The PDK used here is IHP SG13G2 with a modified .lib file: the timing, capacitance and power values were changed, while the .lef, .gds and wire RC files are unchanged. All results below are for the modified .lib, and differ from what the original PDK gives.

[config.mk]
export PLATFORM = ihp-sg13g2
export DESIGN_NAME = adder_slice_sequencer
export DESIGN_NICKNAME = d
export VERILOG_FILES = /design/src/rtl/adder_slice_sequencer.sv
export SDC_FILE = /design/constraint.sdc
export NUM_CORES = 1
export LEC_CHECK = 0
export BUFFER_PORTS_ARGS = -buffer_cell sg13g2_buf_2
export CORE_ASPECT_RATIO = 1.1
export CORE_UTILIZATION = 45
export DETAILED_ROUTE_END_ITERATION = 8
export GPL_TIMING_DRIVEN = 0
export LIB_FILES = /design/modified/sg13g2_stdcell_typ_1p20V_25C.lib
export PLACE_DENSITY = 0.81
export SYNTH_ARGS = -nofsm -noshare
export SYNTH_HDL_FRONTEND = slang
export SYNTH_SLANG_ARGS = --single-unit
[constraint.sdc]
create_clock -name clk -period 1.17 [get_ports clk]
set_clock_uncertainty 0.05 [all_clocks]
set_input_delay 0.0585 -clock clk [delete_from_list [all_inputs] [get_ports clk]]
set_output_delay 0.0585 -clock clk [all_outputs]
set_load 0.005 [all_outputs]
[src/rtl/adder_slice_sequencer.sv]
// Wide adder built by sequencing one external 7-bit slice over NUM_SLICES chunks, LSB chunk first.
// Optional signed-overflow output is built only when SEQ_OVERFLOW_EN is defined.
module adder_slice_sequencer #(
  parameter int NUM_SLICES = 4,
  localparam int W = 7 * NUM_SLICES
) (
  input  logic         clk,
  input  logic         rst,
  input  logic         in_valid,
  output logic         in_ready,
  input  logic [W-1:0] in_a,
  input  logic [W-1:0] in_b,
  input  logic         in_cin,
  output logic [6:0]   slice_a,
  output logic [6:0]   slice_b,
  output logic         slice_cin,
  output logic         slice_en,
  input  logic [6:0]   slice_sum,
  input  logic         slice_cout,
  output logic         out_valid,
  input  logic         out_ready,
  output logic [W-1:0] out_sum,
  output logic         out_cout
`ifdef SEQ_OVERFLOW_EN
  ,
  output logic         out_ovf
`endif
);

  localparam int IW = (NUM_SLICES > 1) ? $clog2(NUM_SLICES) : 1;
  localparam logic [IW-1:0] LAST_IDX = IW'(NUM_SLICES - 1);

  typedef enum logic [1:0] {IDLE, RUN, DONE} state_t;

  state_t        state_reg;
  logic [IW-1:0] idx_reg;
  logic          carry_reg;
  logic [W-1:0]  a_reg;
  logic [W-1:0]  b_reg;
  logic [6:0]    sum_chunk_reg [NUM_SLICES];
  logic [6:0]    a_chunk [NUM_SLICES];
  logic [6:0]    b_chunk [NUM_SLICES];
  logic          run;
  logic          done;

  assign run  = (state_reg == RUN);
  assign done = (state_reg == DONE);

  // Chunk views of the operands and assembly of the result, one 7-bit lane per slice step.
  for (genvar gi = 0; gi < NUM_SLICES; gi++) begin : g_chunk
    assign a_chunk[gi]          = a_reg[7*gi +: 7];
    assign b_chunk[gi]          = b_reg[7*gi +: 7];
    assign out_sum[7*gi +: 7]   = done ? sum_chunk_reg[gi] : 7'd0;
  end

  assign in_ready  = (state_reg == IDLE);
  assign slice_en  = run;
  assign slice_a   = run ? a_chunk[idx_reg] : 7'd0;
  assign slice_b   = run ? b_chunk[idx_reg] : 7'd0;
  assign slice_cin = run ? carry_reg : 1'b0;
  assign out_valid = done;
  assign out_cout  = done ? carry_reg : 1'b0;

`ifdef SEQ_OVERFLOW_EN
  logic ovf_reg;
  assign out_ovf = ovf_reg;
`endif

  always_ff @(posedge clk) begin
    if (rst) begin
      state_reg <= IDLE;
      idx_reg   <= '0;
      carry_reg <= 1'b0;
      for (int i = 0; i < NUM_SLICES; i++) sum_chunk_reg[i] <= 7'd0;
`ifdef SEQ_OVERFLOW_EN
      ovf_reg   <= 1'b0;
`endif
    end else begin
      case (state_reg)
        IDLE: begin
          if (in_valid) begin
            a_reg     <= in_a;
            b_reg     <= in_b;
            carry_reg <= in_cin;
            idx_reg   <= '0;
            state_reg <= RUN;
          end
        end
        RUN: begin
          sum_chunk_reg[idx_reg] <= slice_sum;
          carry_reg              <= slice_cout;
          if (idx_reg == LAST_IDX) begin
            state_reg <= DONE;
`ifdef SEQ_OVERFLOW_EN
            // Carry into the top bit is recovered from the top slice's sum and operand MSBs.
            ovf_reg   <= slice_cout ^ (slice_sum[6] ^ slice_a[6] ^ slice_b[6]);
`endif
          end else begin
            idx_reg <= idx_reg + IW'(1);
          end
        end
        DONE: begin
          if (out_ready) begin
            state_reg <= IDLE;
`ifdef SEQ_OVERFLOW_EN
            ovf_reg   <= 1'b0;
`endif
          end
        end
        default: state_reg <= IDLE;
      endcase
    end
  end

endmodule

[ihp-sg13g2_excerpts/config.mk]
# Excerpt of ihp-sg13g2/config.mk
# The design's config.mk overrides what is set with ?=.
export DONT_USE_CELLS += \
sg13g2_lgcp_1 \
sg13g2_sighold \
sg13g2_slgcp_1 \
sg13g2_dfrbp_2
export MIN_ROUTING_LAYER    ?= Metal2
export MAX_ROUTING_LAYER    ?= Metal5
[ihp-sg13g2_excerpts/tech.lef]
# Excerpt of ihp-sg13g2/lef/sg13g2_tech.lef
LAYER Metal2
  TYPE ROUTING ;
  DIRECTION VERTICAL ;
  PITCH 0.48 ;
  WIDTH 0.20 ;
END Metal2
LAYER Metal3
  TYPE ROUTING ;
  DIRECTION HORIZONTAL ;
  PITCH 0.42 ;
  WIDTH 0.20 ;
END Metal3
LAYER Metal4
  TYPE ROUTING ;
  DIRECTION VERTICAL ;
  PITCH 0.48 ;
  WIDTH 0.20 ;
END Metal4
LAYER Metal5
  TYPE ROUTING ;
  DIRECTION HORIZONTAL ;
  PITCH 0.42 ;
  WIDTH 0.20 ;
END Metal5
# Excerpt of ihp-sg13g2/lef/sg13g2_stdcell.lef
SITE CoreSite
  CLASS CORE ;
  SIZE 0.48 BY 3.78 ;
END CoreSite
[ihp-sg13g2_excerpts/setRC.tcl]
# Excerpt of ihp-sg13g2/setRC.tcl
# Resistance in kohm and capacitance in pF, per um of wire. Final timing uses extracted values instead.
set_layer_rc -layer Metal2 -resistance 2.53519E-03 -capacitance 1.69121E-04
set_layer_rc -layer Metal3 -resistance 1.54329E-03 -capacitance 1.82832E-04
set_layer_rc -layer Metal4 -resistance 6.31424E-04 -capacitance 1.66454E-04
set_layer_rc -layer Metal5 -resistance 6.84051E-04 -capacitance 8.57431E-05
set_wire_rc -signal -resistance 2.07259E-03 -capacitance 1.73072E-04
set_wire_rc -clock -resistance 2.48603E-03 -capacitance 1.44812E-04
[ihp-sg13g2_excerpts/modified/cells.lib]
/* modified .lib (not the original values) */
/* Excerpt of the modified library that the flow read. It holds, for a selection of cell families,
   the type with the most total area after synthesis (run 1). It also covers part of the worst setup
   path after layout (run 1). Delay tables are given for some arcs of that path, cut to the rows and
   columns near its slews and loads. The other tables are samples, cut to their first index points.
   Everything else is left out. */
/* /design/modified/sg13g2_stdcell_typ_1p20V_25C.lib (modified) */
library (sg13g2_stdcell_typ_1p20V_25C) {
  delay_model : table_lookup;
  capacitive_load_unit (1,pf);
  leakage_power_unit : "1pW";
  time_unit : "1ns";
  voltage_unit : "1V";
  nom_voltage : 1.2;
  power_lut_template (POWER_7x7ds1) {
    variable_1 : input_transition_time;
    variable_2 : total_output_net_capacitance;
  }
  lu_table_template (TIMING_DELAY_7x7ds1) {
    variable_1 : input_net_transition;
    variable_2 : total_output_net_capacitance;
  }
  power_lut_template (passive_POWER_7x1ds1) {
    variable_1 : input_transition_time;
  }
  cell (sg13g2_a21oi_1) {
    area : 9.072;
    cell_leakage_power : 120.201;
    pin (Y) {
      direction : "output";
      function : "!((A1*A2)+B1)";
      max_capacitance : 0.3;
      timing () {
        related_pin : "A1";
        timing_sense : negative_unate;
        timing_type : combinational;
        cell_rise (TIMING_DELAY_7x7ds1) {
          index_1 ("0.0186, 0.0966");
          index_2 ("0.001, 0.0234, 0.039");
          values ( \
            "0.0445647, 0.169768, 0.255299", \
            "0.0690154, 0.200604, 0.286538" \
          );
        }
      }
    }
    pin (A1) {
      direction : "input";
      capacitance : 0.0037674;
      rise_capacitance : 0.0037324;
      fall_capacitance : 0.0038024;
    }
    pin (A2) {
      direction : "input";
      capacitance : 0.00381186;
      rise_capacitance : 0.00386977;
      fall_capacitance : 0.00375395;
    }
    pin (B1) {
      direction : "input";
      capacitance : 0.00359786;
      rise_capacitance : 0.003686;
      fall_capacitance : 0.00350974;
    }
  }
  cell (sg13g2_and2_1) {
    area : 9.072;
    cell_leakage_power : 233.937;
    pin (X) {
      direction : "output";
      function : "(A*B)";
      max_capacitance : 0.3;
      timing () {
        related_pin : "B";
        timing_sense : positive_unate;
        timing_type : combinational;
        cell_rise (TIMING_DELAY_7x7ds1) {
          index_1 ("0.0186, 0.0966, 0.174");
          index_2 ("0.001, 0.0234");
          values ( \
            "0.0673212, 0.132722", \
            "0.0966929, 0.162843", \
            "0.116717, 0.184005" \
          );
        }
      }
      internal_power () {
        related_pin : "B";
        rise_power (POWER_7x7ds1) {
          index_1 ("0.0186, 0.0966");
          index_2 ("0.001, 0.0234, 0.039");
          values ( \
            "0.0119194, 0.0125333, 0.0125369", \
            "0.0115434, 0.0120929, 0.0122399" \
          );
        }
      }
    }
    pin (A) {
      direction : "input";
      capacitance : 0.00330533;
      rise_capacitance : 0.00330768;
      fall_capacitance : 0.00330296;
    }
    pin (B) {
      direction : "input";
      capacitance : 0.00329696;
      rise_capacitance : 0.00336635;
      fall_capacitance : 0.00322756;
    }
  }
  cell (sg13g2_buf_2) {
    area : 9.072;
    cell_leakage_power : 259.609;
    pin (X) {
      direction : "output";
      function : "A";
      max_capacitance : 0.6;
      timing () {
        related_pin : "A";
        timing_sense : positive_unate;
        timing_type : combinational;
        cell_rise (TIMING_DELAY_7x7ds1) {
          index_1 ("0.0186, 0.0966, 0.174");
          index_2 ("0.001, 0.0468, 0.078");
          values ( \
            "0.0633572, 0.142608, 0.192063", \
            "0.105664, 0.186137, 0.235537", \
            "0.133038, 0.215185, 0.264661" \
          );
        }
      }
    }
    pin (A) {
      direction : "input";
      capacitance : 0.0028288;
      rise_capacitance : 0.00287604;
      fall_capacitance : 0.00278156;
    }
  }
  cell (sg13g2_buf_8) {
    area : 23.5872;
    pin (X) {
      direction : "output";
      function : "A";
      max_capacitance : 2.4;
      timing () {
        related_pin : "A";
        timing_sense : positive_unate;
        timing_type : combinational;
        cell_rise (TIMING_DELAY_7x7ds1) {
          index_1 ("0.0186, 0.0966");
          index_2 ("0.001, 0.1872, 0.312");
          values ( \
            "0.0631336, 0.145443, 0.195013", \
            "0.105857, 0.189495, 0.238897" \
          );
        }
      }
    }
    pin (A) {
      direction : "input";
      capacitance : 0.00925104;
      rise_capacitance : 0.00940556;
      fall_capacitance : 0.00909654;
    }
  }
  cell (sg13g2_dfrbpq_1) {
    area : 48.9888;
    cell_leakage_power : 393.097;
    pin (Q) {
      direction : "output";
      function : "IQ";
      max_capacitance : 0.3;
    }
    pin (CLK) {
      direction : "input";
      capacitance : 0.00409913;
      rise_capacitance : 0.00439464;
      fall_capacitance : 0.00375436;
      internal_power () {
        rise_power (passive_POWER_7x1ds1) {
          index_1 ("0.0186, 0.0966, 0.174");
          values ( \
            "0.0175644, 0.0169502, 0.0169922" \
          );
        }
      }
    }
    pin (D) {
      direction : "input";
      capacitance : 0.00210104;
      rise_capacitance : 0.0020861;
      fall_capacitance : 0.00211599;
    }
    pin (RESET_B) {
      direction : "input";
      capacitance : 0.00752826;
      rise_capacitance : 0.00754295;
      fall_capacitance : 0.007516;
    }
    ff (IQ,IQN) {
      clear : "RESET_B'";
      clocked_on : "CLK";
      next_state : "D";
    }
  }
  cell (sg13g2_dfrbpq_2) {
    area : 50.8032;
    pin (Q) {
      direction : "output";
      function : "IQ";
      max_capacitance : 0.6;
      timing () {
        related_pin : "CLK";
        timing_sense : non_unate;
        timing_type : rising_edge;
        cell_rise (TIMING_DELAY_7x7ds1) {
          index_1 ("0.0186, 0.0966");
          index_2 ("0.001, 0.0468");
          values ( \
            "0.192601, 0.275132", \
            "0.235782, 0.318303" \
          );
        }
      }
    }
    pin (CLK) {
      direction : "input";
      capacitance : 0.00411301;
      rise_capacitance : 0.00440902;
      fall_capacitance : 0.00376765;
    }
    pin (D) {
      direction : "input";
      capacitance : 0.00210645;
      rise_capacitance : 0.00209173;
      fall_capacitance : 0.0021212;
    }
    pin (RESET_B) {
      direction : "input";
      capacitance : 0.00759347;
      rise_capacitance : 0.0076088;
      fall_capacitance : 0.00758069;
    }
    ff (IQ,IQN) {
      clear : "RESET_B'";
      clocked_on : "CLK";
      next_state : "D";
    }
  }
  cell (sg13g2_inv_1) {
    area : 5.4432;
    cell_leakage_power : 70.5636;
    pin (Y) {
      direction : "output";
      function : "!(A)";
      max_capacitance : 0.3;
      timing () {
        related_pin : "A";
        timing_sense : negative_unate;
        timing_type : combinational;
        cell_rise (TIMING_DELAY_7x7ds1) {
          index_1 ("0.0186, 0.0966, 0.174");
          index_2 ("0.001, 0.0234");
          values ( \
            "0.0261172, 0.107819", \
            "0.0505884, 0.161771", \
            "0.0628133, 0.204508" \
          );
        }
      }
    }
    pin (A) {
      direction : "input";
      capacitance : 0.00355564;
      rise_capacitance : 0.00361981;
      fall_capacitance : 0.00349148;
    }
  }
  cell (sg13g2_mux2_1) {
    area : 18.144;
    cell_leakage_power : 332.558;
    pin (X) {
      direction : "output";
      function : "(!S*A0)+(S*A1)";
      max_capacitance : 0.3;
      timing () {
        related_pin : "A0";
        timing_sense : positive_unate;
        timing_type : combinational;
        cell_rise (TIMING_DELAY_7x7ds1) {
          index_1 ("0.0186, 0.0966");
          index_2 ("0.001, 0.0234");
          values ( \
            "0.0590995, 0.111927", \
            "0.0856657, 0.138743" \
          );
        }
      }
      internal_power () {
        related_pin : "S";
        rise_power (POWER_7x7ds1) {
          index_1 ("0.0186, 0.0966");
          index_2 ("0.001, 0.0234");
          values ( \
            "0.0135244, 0.0140915", \
            "0.0133883, 0.0139266" \
          );
        }
      }
    }
    pin (A0) {
      direction : "input";
      capacitance : 0.00367033;
      rise_capacitance : 0.00372637;
      fall_capacitance : 0.00361427;
    }
    pin (A1) {
      direction : "input";
      capacitance : 0.00380769;
      rise_capacitance : 0.00386351;
      fall_capacitance : 0.00375186;
    }
    pin (S) {
      direction : "input";
      capacitance : 0.00666641;
      rise_capacitance : 0.0067275;
      fall_capacitance : 0.00660532;
    }
  }
  cell (sg13g2_nand3_1) {
    area : 9.072;
    cell_leakage_power : 129.905;
    pin (Y) {
      direction : "output";
      function : "!(A*B*C)";
      max_capacitance : 0.3;
      timing () {
        related_pin : "A";
        timing_sense : negative_unate;
        timing_type : combinational;
        cell_rise (TIMING_DELAY_7x7ds1) {
          index_1 ("0.0186, 0.0966, 0.174");
          index_2 ("0.001, 0.0234, 0.039");
          values ( \
            "0.0230567, 0.0804485, 0.119363", \
            "0.0443648, 0.119131, 0.159297", \
            "0.0549383, 0.149871, 0.194665" \
          );
        }
      }
    }
    pin (A) {
      direction : "input";
      capacitance : 0.00403168;
      rise_capacitance : 0.00408204;
      fall_capacitance : 0.00398132;
    }
    pin (B) {
      direction : "input";
      capacitance : 0.00421329;
      rise_capacitance : 0.00436087;
      fall_capacitance : 0.0040657;
    }
    pin (C) {
      direction : "input";
      capacitance : 0.00417084;
      rise_capacitance : 0.00434035;
      fall_capacitance : 0.00400133;
    }
  }
  cell (sg13g2_nor2b_1) {
    area : 9.072;
    cell_leakage_power : 135.468;
    pin (Y) {
      direction : "output";
      function : "!(A+!B_N)";
      max_capacitance : 0.3;
    }
    pin (A) {
      direction : "input";
      capacitance : 0.003362;
      rise_capacitance : 0.00344699;
      fall_capacitance : 0.00327702;
    }
    pin (B_N) {
      direction : "input";
      capacitance : 0.00260582;
      rise_capacitance : 0.00264055;
      fall_capacitance : 0.0025711;
    }
  }
  cell (sg13g2_nor2b_2) {
    area : 12.7008;
    pin (Y) {
      direction : "output";
      function : "!(A+!B_N)";
      max_capacitance : 0.6;
      timing () {
        related_pin : "B_N";
        timing_sense : positive_unate;
        timing_type : combinational;
        cell_rise (TIMING_DELAY_7x7ds1) {
          index_1 ("0.0186, 0.0966");
          index_2 ("0.001, 0.0468");
          values ( \
            "0.0942688, 0.256778", \
            "0.139901, 0.302552" \
          );
        }
      }
    }
    pin (A) {
      direction : "input";
      capacitance : 0.0065224;
      rise_capacitance : 0.00670218;
      fall_capacitance : 0.00634263;
    }
    pin (B_N) {
      direction : "input";
      capacitance : 0.00308254;
      rise_capacitance : 0.00313377;
      fall_capacitance : 0.00303131;
    }
  }
  cell (sg13g2_o21ai_1) {
    area : 9.072;
    cell_leakage_power : 132.972;
    pin (Y) {
      direction : "output";
      function : "!((A1+A2)*B1)";
      max_capacitance : 0.3;
      timing () {
        related_pin : "A1";
        timing_sense : negative_unate;
        timing_type : combinational;
        cell_rise (TIMING_DELAY_7x7ds1) {
          index_1 ("0.0186, 0.0966, 0.174");
          index_2 ("0.001, 0.0234");
          values ( \
            "0.0955833, 0.319787", \
            "0.136348, 0.366126", \
            "0.162854, 0.405784" \
          );
        }
      }
    }
    pin (A1) {
      direction : "input";
      capacitance : 0.00475389;
      rise_capacitance : 0.00488449;
      fall_capacitance : 0.00462328;
    }
    pin (A2) {
      direction : "input";
      capacitance : 0.00471025;
      rise_capacitance : 0.00497383;
      fall_capacitance : 0.00444666;
    }
    pin (B1) {
      direction : "input";
      capacitance : 0.00452558;
      rise_capacitance : 0.00465246;
      fall_capacitance : 0.00439869;
    }
  }
  cell (sg13g2_or2_1) {
    area : 9.072;
    cell_leakage_power : 89.6181;
    pin (X) {
      direction : "output";
      function : "(A+B)";
      max_capacitance : 0.3;
      timing () {
        related_pin : "A";
        timing_sense : positive_unate;
        timing_type : combinational;
        cell_rise (TIMING_DELAY_7x7ds1) {
          index_1 ("0.0186, 0.0966, 0.174");
          index_2 ("0.001, 0.0234, 0.039");
          values ( \
            "0.0518574, 0.112554, 0.152512", \
            "0.086048, 0.147226, 0.187233", \
            "0.108097, 0.170075, 0.210044" \
          );
        }
      }
    }
    pin (A) {
      direction : "input";
      capacitance : 0.0029625;
      rise_capacitance : 0.00295116;
      fall_capacitance : 0.00297383;
    }
    pin (B) {
      direction : "input";
      capacitance : 0.00275654;
      rise_capacitance : 0.00281875;
      fall_capacitance : 0.00269432;
    }
  }
  cell (sg13g2_tiehi) {
    area : 7.2576;
    cell_leakage_power : 66.1954;
    pin (L_HI) {
      direction : "output";
      function : "1";
    }
  }
}
# results with the modified .lib
## Use of the excerpt's cells after synthesis (run 1)

Cells by type:

| cell | number | total area (um^2) |
|---|---|---|
| dfrbpq_1 | 89 | 4360.0 |
| mux2_1 | 70 | 1270.1 |
| and2_1 | 45 | 408.2 |
| nor2b_1 | 24 | 217.7 |
| o21ai_1 | 19 | 172.4 |
| a21oi_1 | 17 | 154.2 |
| nand3_1 | 14 | 127.0 |
| buf_2 | 10 | 90.7 |
| buf_8 | 2 | 47.2 |
| inv_1 | 3 | 16.3 |
| or2_1 | 1 | 9.1 |
| tiehi | 1 | 7.3 |
| other types (13) | 46 | 850.9 |
| all cells | 341 | 7731.1 |

## Cell delays on the worst setup path of the routed design (run 1)

Loads are pin plus wire capacitance. Wire resistance can move a delay away from a plain table lookup.

| launch | value |
|---|---|
| kind | register to output |
| clock arrival at the launching flip-flop | 0.4058 ns |

Arc by arc:

| cell | pins | transitions | input wire delay (ns) | slew at the input (ns) | fanout | load capacitance (pF) | arc delay (ns) | arrival at the output (ns) |
|---|---|---|---|---|---|---|---|---|
| dfrbpq_2 | CLK to Q | rise to rise | 0.0000 | 0.0455 | 5 | 0.0208 | 0.2431 | 0.6490 |
| nor2b_2 | B_N to Y | rise to rise | 0.0002 | 0.0625 | 4 | 0.0286 | 0.2178 | 0.8670 |
| buf_2 | A to X | rise to rise | 0.0006 | 0.1584 | 2 | 0.0202 | 0.1616 | 1.0292 |
| buf_8 | A to X | rise to rise | 0.0004 | 0.0622 | 8 | 0.0457 | 0.1068 | 1.1364 |
| and2_1 | B to X | rise to rise | 0.0008 | 0.0412 | 1 | 0.0082 | 0.0969 | 1.2340 |
| buf_2 | A to X | rise to rise | 0.0001 | 0.0439 | 1 | 0.0085 | 0.0901 | 1.3242 |

| end of the path | value |
|---|---|
| data arrival time | 1.3244 ns |
| required time | 1.0615 ns |
| path slack | -0.2628 ns |

# results with the modified .lib
==> flow_summary_export.csv, run 1 <==
group,metric,value,unit
cells_and_area,drive_gt1_share,30.4,%
cells_and_area,antenna-diode-count,0,
worst_setup_path,cpMostUsedCell,"buf_2",
timing,fanout_violations,1,
clocking,cts_tree,"done",
detailed_routing,vias,3706,
worst_setup_path,cp_cell_sequence,"nor2b_2 -> buf_2 -> buf_8 -> and2_1 -> buf_2",
worst_setup_path,worstSetupPathType,"flop to output port",
worst_setup_path,timing.rr.start,"state_reg[0]",
clocking,cts-root-buf,"buf_4",
grt,grt_usage,10.0,%
timing,relSlewSlack,88.7,%
job,max_cap_violations,0,
timing,worst_pin_slew,0.283,ns
timing,fin_crit,1.43,ns
floorplan,die_h,172,um
placed_design,postPlaceCellArea,9570,um^2
synthesis,ys_types,25,
timing,min_period_over_period,122,%
floorplan,nWellTaps,0,
timing,setup_ws,-0.263,ns
grt,grt_start_max_net_pins,17,
synthesis,syn_area,7730,um^2
cells_and_area,postLayoutCellArea,12700,um^2
status,violations,"fanout limit, setup timing",
timing,rsz0062_at_grt,"true",
clocking,htreeDepth,4,
worst_setup_path,crit_start,"state_reg[1]",
floorplan,rows,35,
cells_and_area,fill_cells,568,
placed_design,port_buffers,114,
worst_setup_path,cp.buffers_inverters,3,
cells_and_area,syn_to_final_growth,64.7,%
clocking,clock_sinks,89,
synthesis,synth_area_leader_cell,"dfrbpq_1",
timing,setup_viol,131,
detailed_routing,drtIter0Drc,227,
worst_setup_path,worstPathArrival,1.32,ns
floorplan,ios,116,
timing,final_hold_viol_count,0,
grt,grt_overflow,0,
worst_setup_path,cp-start-kind,"flop",
cells_and_area,multi_input_area,3070,um^2
worst_setup_path,worst-endpoint-required,1.06,ns
cells_and_area,layout.area.seq,4370,um^2
detailed_routing,detail-route-antenna-nets,0,
placed_design,dp_cells,566,
cells_and_area,fin_cells,694,
grt,grt_pass1_vias,3879,
floorplan,dieArea,27600,um^2
synthesis,ys_seq_elements,89,
min_path,hold_path.class,"input pin to flop",
placed_design,dp_hpwl,13400,um
detailed_routing,routed_wl,20700,um
timing,fmaxAchievable,698,MHz
detailed_routing,vias_per_cell,5.34,
worst_setup_path,slowest_stage,"dfrbpq_2",
power_and_ir_drop,finalPower,11700,uW
synthesis,yosysTopAreaCellShare,56.4,%
worst_setup_path,cp_top_family,"buffers and inverters",
floorplan,core,16400,um^2
clocking,numCtsBuffers,17,
synthesis,yosys_warnings,1,
detailed_routing,drc,0,
synthesis,ys.flop_type,"dfrbpq_1",
worst_setup_path,max_stage_delay,0.24,ns
power_and_ir_drop,ir_drop,27100,uV
detailed_routing,dr.pass1.iters,4,
detailed_routing,wl_per_cell,29.8,um
worst_setup_path,critPathCaptureType,"output port",
floorplan,die_w,160,um
clocking,max-clock-path-buffers,2,
synthesis,syn_inst,341,
timing,maxSlewViolCount,0,
timing,fin_tns_setup,-21.11,ns
worst_setup_path,crit_fanout,8,
clocking,clk_pin_slew,0.05,ns
status,outcome,"complete, but fails checks",
cells_and_area,nNetsFinal,758,
placed_design,gp_congestion,0.553,
min_path,holdCritStartpoint,"rst",
synthesis,netlist_top_cells_area,"dfrbpq_1, mux2_1, mux4_1, and2_1, nor2b_1",
grt,grt_pass1_wl,30000,um
grt,antenna_found_initial,0,
synthesis,synth_area_per_cell,22.7,um^2
clocking,clock_latency,0.41,ns
power_and_ir_drop,power_density,916,nW/um^2
floorplan,initial_core_util,47.0,%
synthesis,ys_seq_area_share,56.4,%
power_and_ir_drop,p_leak,0.465,uW
==> area by class of cell <==
class	count	area share, %
flip-flops and latches	89	34.3
tie cells	89	5.07
plain buffers	24	4.39
inverters	4	0.271
clock buffers	24	3.88
repair buffers	245	28.0
multi-input cells	219	24.1
==> repair_timing <==
action	4_1_cts	5_1_grt
endpoints found under the setup margin	136	135
hold buffers	68	0
gates cloned	0	0
hold endpoints to repair	88	0
pin swaps	31	8
gates resized for setup	122	20
setup buffers	24	19
==> tightest hold or removal path: cells and delay by family <==
family	cells	cell delay, ns
buf+inv	2	0.27
mux	1	0.09
simple gates	1	0.07
==> layer usage <==
layer   wire (um)  global-route usage [%]  up-vias
Metal4        606                  0.0849        0
Metal1          -                       -     1898
Metal3       7840                    13.4      104
Metal5          0                       0        -
Metal2      12200                    28.8     1704
==> synthesized netlist by cell type, types with 3 or more instances <==
cell      count
dfrbpq_1     89
nor2_1        4
buf_4         6
buf_2        10
nor2b_1      24
a21oi_1      17
buf_1        10
nand3_1      14
mux2_1       70
inv_1         3
mux4_1       14
o21ai_1      19
and2_1       45
==> kinds of logic after synthesis <==
logic type	share of synthesized area (%)
AND/OR/NAND/NOR	11.7
AO/OA/AOI/OAI	4.36
flip-flops	56.4
multiplexers	23.3
other	0.0939
buffers and inverters	4.15
==> report_power, final <==
part           internal, uW  switching (uW)
clock                  1310             976
combinational          1220             542
sequential             7420             202
==> path summary, 6_finish.rpt <==
check,slack (ns),cells after the start,endpoint
worst min-delay path,0.08,4,sum_chunk_reg[2][3]
worst min register to register,0.29,1,b_reg[27]
worst max-delay path,-0.26,5,out_sum[22]
worst max register to register,-0.22,10,sum_chunk_reg[3][0]
==> layout by cell type, fill, tap and decap left out, types with 3 or more instances in the layout <==
master	n
dlygate4sd3_1	68
nand3_1	14
dfrbpq_1	85
mux4_1	14
buf_8	37
buf_4	12
buf_16	25
and2_1	45
nor2b_1	22
mux2_1	70
buf_2	124
o21ai_1	19
nor2_1	3
buf_1	27
inv_1	3
a21oi_1	16
dfrbpq_2	4
tiehi	89
==> through the flow <==
stage / setup WS, ns / hold WS (ns) / utilization [%]
6_report: -0.263 / 0.0763 / 77.4
4_1_cts: -0.283 / 0.0610 / 75.3
5_1_grt: -0.365 / 0.0788 / 77.4
3_3_place_gp: -0.134 / 0.195 / 57.2
3_5_place_dp: -0.895 / 0.196 / 58.2
2_1_floorplan: 0.0123 / 0.124 / -
Note: power is estimated with default switching activity, not from simulation.
==> inputs of run 2 (changes only) <==
Settings changed: ABC_AREA set to 1.
# results with the modified .lib
==> flow_summary_export.csv, run 2 <==
group,metric,value,unit
detailed_routing,dr.pass1.iters,4,
timing,hold_slack,0.0344,ns
worst_setup_path,critPathCaptureType,"output port",
clocking,max-clock-path-buffers,2,
detailed_routing,vias,4273,
synthesis,yosysTopAreaCellShare,54.8,%
floorplan,ios,116,
clocking,clk_pin_slew,0.05,ns
worst_setup_path,cp.buffers_inverters,5,
worst_setup_path,cp_top_family,"buffers and inverters",
timing,setup_viol,133,
timing,fmaxAchievable,606,MHz
synthesis,synth_area_per_cell,18.0,um^2
status,outcome,"complete, but fails checks",
cells_and_area,layout_commonest_cell,"buf_2",
floorplan,core,17200,um^2
synthesis,ys.flop_type,"dfrbpq_1",
grt,grt_overflow,0,
detailed_routing,wl_metal3,8220,um
cells_and_area,drive_gt1_share,40.1,%
worst_setup_path,r2r_cells,11,
placed_design,post-place-ws,-0.917,ns
grt,grt_usage,10.1,%
worst_setup_path,worst-endpoint-required,1.06,ns
timing,maxSlewViolCount,0,
grt,antenna_found_initial,0,
clocking,clock_sinks,89,
timing,relSlewSlack,87.4,%
detailed_routing,wl_per_cell,27.7,um
synthesis,syn_area,7960,um^2
cells_and_area,final_cell_mix,"buf_2, nand2_1, tiehi",
cells_and_area,syn_to_final_growth,66.7,%
timing,setup_ws,-0.480,ns
detailed_routing,vias_per_cell,5.26,
placed_design,dp_hpwl,14100,um
worst_setup_path,reg2reg_to,"sum_chunk_reg[2][4]",
placed_design,port_buffers,114,
floorplan,die_h,174,um
timing,fin_crit,1.65,ns
synthesis,ys_top_cells_by_count,"nand2_1, dfrbpq_1, mux2_1",
floorplan,rows,36,
power_and_ir_drop,power_density,867,nW/um^2
synthesis,synth_area_leader_cell,"dfrbpq_1",
timing,min_period_over_period,141,%
job,max_cap_violations,0,
min_path,min_path_cells,3,
synthesis,ys_seq_elements,89,
min_path,min_to,"state_reg[0]",
clocking,numCtsBuffers,17,
worst_setup_path,cp_cell_sequence,"buf_16 -> buf_16 -> nor2_2 -> buf_8 -> buf_16 -> nand2_2 -> nand2_2 -> nor2_2 -> nor2_2 -> buf_2",
timing,final_hold_viol_count,0,
clocking,htreeDepth,4,
detailed_routing,drt-metal2-wl,12800,um
floorplan,die_w,162,um
cells_and_area,antenna-diode-count,0,
floorplan,initial_core_util,46.3,%
grt,grt_pass1_vias,4314,
detailed_routing,drc,0,
cells_and_area,nNetsFinal,876,
detailed_routing,detail-route-antenna-nets,0,
floorplan,dieArea,28200,um^2
worst_setup_path,crit_fanout,8,
grt,grt_start_max_net_pins,17,
synthesis,ys_types,23,
worst_setup_path,max_stage_delay,0.25,ns
worst_setup_path,cp-start-kind,"flop",
clocking,cts-root-buf,"buf_4",
min_path,hold_path.class,"input pin to flop",
timing,rsz0062_at_grt,"true",
worst_setup_path,slowest_stage,"dfrbpq_2",
timing,fanout_violations,1,
power_and_ir_drop,p_leak,0.489,uW
synthesis,netlist_top_cells_area,"dfrbpq_1, nand2_1, mux2_1, buf_8, and2_1",
worst_setup_path,worstSetupPathType,"flop to output port",
min_path,holdCritStartpoint,"rst",
detailed_routing,drtIter0Drc,269,
status,violations,"fanout limit, setup timing",
detailed_routing,routed_wl,22500,um
clocking,clock_latency,0.41,ns
floorplan,nWellTaps,0,
synthesis,yosys_warnings,1,
detailed_routing,dr_wl_metal4,1430,um
power_and_ir_drop,ir_drop,16300,uV
synthesis,synth.most_common_cell,"nand2_1",
placed_design,gp_congestion,0.528,
worst_setup_path,timing.rr.start,"idx_reg[0]",
timing,worst_pin_slew,0.317,ns
synthesis,syn_inst,442,
worst_setup_path,worstPathArrival,1.54,ns
worst_setup_path,reg2reg_slack,-0.28,ns
clocking,cts_tree,"done",
grt,grt_pass1_wl,31600,um
synthesis,ys_seq_area_share,54.8,%
==> run 2: changes by cell type in the layout (fill, tap and decap cells not counted), sizes merged, moves of 6 or more <==
cell	before	now
nand3	14	26
and2	45	28
mux4	14	0
inv	4	10
nand2	2	158
mux2	70	56
buf	225	237
nor2b	24	2
o21ai	19	0
nor2	5	37
a21oi	17	9
==> run 2: worst reg2reg max path, stage delays in order (launching register included) <==
cell	delay (ns)
dfrbpq_2	0.25
buf_16	0.10
buf_16	0.08
buf_2	0.10
nor2_2	0.10
buf_8	0.13
buf_8	0.09
buf_8	0.07
nor2b_2	0.14
buf_8	0.12
nand2_1	0.05
nand2_1	0.04
==> run 2: how the worst max path moves through the flow <==
stage,cells past startpoint,start,endpoint,slack [ns]
global placement,6,idx_reg[0],sum_chunk_reg[0][0],-0.11
floorplan,6,idx_reg[0],sum_chunk_reg[0][0],0.05
detailed placement,10,rst,b_reg[22],-0.92
CTS,10,idx_reg[0],slice_b[4],-0.43
global route,10,idx_reg[0],slice_a[4],-0.58
finish,10,idx_reg[0],slice_a[4],-0.48
==> run 2: cells by family (layout without fill, tap and decap cells) <==
| logic type | after synthesis | in the layout | share of synthesized area [%] |
|---|---|---|---|
| other | 1 | 89 | 0.0912 |
| AND/OR/NAND/NOR | 253 | 253 | 24.9 |
| multiplexers | 56 | 56 | 12.8 |
| flip-flops | 89 | 89 | 54.8 |
| buffers and inverters | 33 | 315 | 6.11 |
| AO/OA/AOI/OAI | 10 | 10 | 1.37 |
==> run 2: report_power, final <==
part | switching (uW) | internal, uW | total, uW
clock | 978 | 1310 | 2280
sequential | 211 | 7300 | 7510
combinational | 667 | 1040 | 1700
total | 1860 | 9640 | 11500
==> run 2: layout make-up <==
cell class / instances / area [um^2]
multi-input cells: 319 / 3430
flip-flops and latches: 89 / 4370
fillers: 618 / 3910
plain buffers: 20 / 468
repair buffers: 261 / 3770
inverters: 10 / 85.3
clock buffers: 24 / 494
tie cells: 89 / 646
==> run 2: metrics by stage <==
| stage | total power (uW) | std cells | setup TNS (ns) | cell area, um^2 | utilization (%) |
|---|---|---|---|---|---|
| after detailed placement | 8610 | 663 | -58.62 | 9770 | 56.9 |
| after floorplan | 8280 | 530 | 0 | 8600 | - |
| after global placement | 8540 | 644 | -3.34 | 9630 | 56.1 |
| after CTS | 11200 | 794 | -19.19 | 12700 | 73.7 |
| after global routing | 11800 | 812 | -36.10 | 13300 | 77.2 |
| final | 11500 | 812 | -26.39 | 13300 | 77.2 |
==> run 2: layer usage <==
layer	GRT usage (%)	part of all wire, %	vias to the layer above
Metal3	14.1	37	161
Metal5	0	0.18	-
Metal4	0.808	6.4	5
Metal1	-	-	2140
Metal2	27.3	57	1967
==> run 2: repair_timing <==
action | 4_1_cts | 5_1_grt
resized for setup | 129 | 109
hold buffers | 68 | 0
setup buffers | 47 | 25
pin swaps | 26 | 32
setup endpoints to repair | 130 | 135
hold endpoints to repair | 89 | 0
==> inputs of run 3 (changes only) <==
--- a/config.mk
+++ b/config.mk
@@ -7,11 +7,11 @@
 export LEC_CHECK = 0
 export ABC_AREA = 1
-export BUFFER_PORTS_ARGS = -buffer_cell sg13g2_buf_2
 export CORE_ASPECT_RATIO = 1.1
 export CORE_UTILIZATION = 45
 export DETAILED_ROUTE_END_ITERATION = 8
+export DONT_BUFFER_PORTS = 1
 export GPL_TIMING_DRIVEN = 0
 export LIB_FILES = /design/modified/sg13g2_stdcell_typ_1p20V_25C.lib
-export PLACE_DENSITY = 0.81
+export PLACE_DENSITY = 0.73
 export SYNTH_ARGS = -nofsm -noshare
 export SYNTH_HDL_FRONTEND = slang
==> constraint.sdc (replaced) <==
create_clock -name clk -period 1.17 [get_ports clk]
set_clock_uncertainty 0.05 [all_clocks]
set_input_delay 0.1755 -clock clk [delete_from_list [all_inputs] [get_ports clk]]
set_output_delay 0.1755 -clock clk [all_outputs]
set_load 0.005 [all_outputs]
# results with the modified .lib
==> flow_summary_export.csv, run 3 (same netlist as run 2, synthesis figures left out) <==
group,metric,value,unit
floorplan,rows,36,
grt,grt_pass1_wl,29400,um
detailed_routing,drtIter0Drc,215,
timing,fanout_violations,1,
timing,fin_crit,1.65,ns
detailed_routing,vias,3673,
clocking,clk_pin_slew,0.04,ns
worst_setup_path,worst-endpoint-required,0.94,ns
worst_setup_path,cp-start-kind,"flop",
timing,fin_tns_setup,-31.28,ns
placed_design,port_buffers,0,
floorplan,core,17200,um^2
cells_and_area,drive_gt1_share,27.2,%
cells_and_area,antenna-diode-count,0,
placed_design,dp_hpwl,13200,um
timing,hold_slack,0.179,ns
cells_and_area,postLayoutCellArea,12300,um^2
cells_and_area,layout_commonest_cell,"nand2_1",
timing,relSlewSlack,87.5,%
job,max_cap_violations,0,
worst_setup_path,worstPathArrival,1.43,ns
timing,fmaxAchievable,605,MHz
status,outcome,"complete, but fails checks",
min_path,min_path_cells,3,
floorplan,ios,116,
detailed_routing,vias_per_cell,5.32,
detailed_routing,dr.pass1.iters,4,
worst_setup_path,cp.buffers_inverters,5,
placed_design,postPlaceCellArea,8720,um^2
detailed_routing,routed_wl,20400,um
worst_setup_path,r2r_cells,10,
cells_and_area,post-route-util,71.7,%
detailed_routing,detail-route-antenna-nets,0,
worst_setup_path,slowest_stage,"dfrbpq_2",
timing,setup_viol,132,
power_and_ir_drop,p_leak,0.531,uW
worst_setup_path,crit_fanout,8,
grt,grt_start_max_net_pins,17,
detailed_routing,wl_per_cell,29.5,um
clocking,cts-root-buf,"buf_4",
timing,setup_ws,-0.482,ns
cells_and_area,final_cell_mix,"nand2_1, tiehi, dfrbpq_1",
worst_setup_path,cp_top_family,"buffers and inverters",
timing,final_hold_viol_count,0,
clocking,htreeDepth,4,
worst_setup_path,cpMostUsedCell,"buf_16",
grt,grt_overflow,0,
status,violations,"fanout limit, setup timing",
timing,maxSlewViolCount,0,
floorplan,dieArea,28200,um^2
clocking,max-clock-path-buffers,2,
worst_setup_path,crit_cells,10,
worst_setup_path,cp_cell_sequence,"buf_16 -> buf_16 -> nand2_2 -> inv_4 -> buf_8 -> buf_16 -> nand2_1 -> nand2_1 -> nor2_2 -> nor2_2",
cells_and_area,syn_to_final_growth,54.8,%
power_and_ir_drop,power_density,921,nW/um^2
detailed_routing,drc,0,
grt,grt_pass1_vias,3899,
timing,worst_pin_slew,0.314,ns
timing,rsz0062_at_grt,"true",
worst_setup_path,max_stage_delay,0.24,ns
placed_design,gp_congestion,0.539,
power_and_ir_drop,ir_drop,21400,uV
clocking,clock_latency,0.40,ns
grt,antenna_found_initial,0,
grt,grt_usage,9.49,%
min_path,hold_path.class,"input pin to flop",
cells_and_area,nNetsFinal,754,
timing,min_period_over_period,141,%
worst_setup_path,worstSetupPathType,"flop to output port",
floorplan,die_w,162,um
clocking,numCtsBuffers,17,
clocking,clock_sinks,89,
floorplan,die_h,174,um
worst_setup_path,critPathCaptureType,"output port",
floorplan,nWellTaps,0,
cells_and_area,fill_cells,693,
clocking,cts_tree,"done",
floorplan,initial_core_util,46.3,%
[run 3: worst reg2reg max path: stages, from the launching register on]
cell and delay (ns):
dfrbpq_2 0.25, buf_2 0.11, nor2_2 0.14, nand3_1 0.11
buf_2 0.14, buf_8 0.11, buf_16 0.10, buf_16 0.09
buf_16 0.08, buf_16 0.09, mux2_1 0.10
[run 3: stage by stage]
stage / std cells / total power (uW) / setup WS [ns]
global placement: 530 / 8420 / -0.176
detailed placement: 547 / 8470 / -1.07
finish: 690 / 11300 / -0.482
floorplan: 530 / 8280 / 0.0169
CTS: 676 / 11200 / -0.445
global route: 690 / 11600 / -0.597
[run 3: routing by layer]
layer / wire [um] / share of wire [%] / global-route usage [%]
Metal3: 7750 / 38 / 13.4
Metal2: 11800 / 58 / 25.7
Metal4: 803 / 3.9 / 0.190
Metal5: 0 / 0 / 0
[run 3: final cells by class]
| cell class | count | area (um^2) | area share, % |
|---|---|---|---|
| repair buffers | 140 | 2910 | 23.6 |
| plain buffers | 19 | 459 | 3.73 |
| inverters | 10 | 92.5 | 0.751 |
| clock buffers | 24 | 494 | 4.01 |
| flip-flops and latches | 89 | 4360 | 35.4 |
| multi-input cells | 319 | 3350 | 27.2 |
| tie cells | 89 | 646 | 5.24 |
[run 3: path summary, 6_finish.rpt]
kind                                     startpoint             endpoint  slack [ns]
worst max-delay path                     idx_reg[0]           slice_a[6]       -0.48
worst min register to register  sum_chunk_reg[3][1]  sum_chunk_reg[3][1]        0.28
worst max register to register         state_reg[1]            b_reg[17]       -0.34
worst min-delay path                            rst         state_reg[0]        0.18
[run 3: repair_timing]
item                                    4_1_cts  5_1_grt
hold buffers                                 68        0
pin swaps                                    38        9
resized for setup                           159       52
endpoints found under the setup margin      129      136
gates cloned                                  1        0
setup buffers                                42       19
hold endpoints to repair                     89        0
[run 3: where the power goes]
| part | internal [uW] | total [uW] | switching [uW] |
|---|---|---|---|
| combinational | 944 | 1560 | 616 |
| clock | 1300 | 2280 | 973 |
| sequential | 7300 | 7500 | 201 |
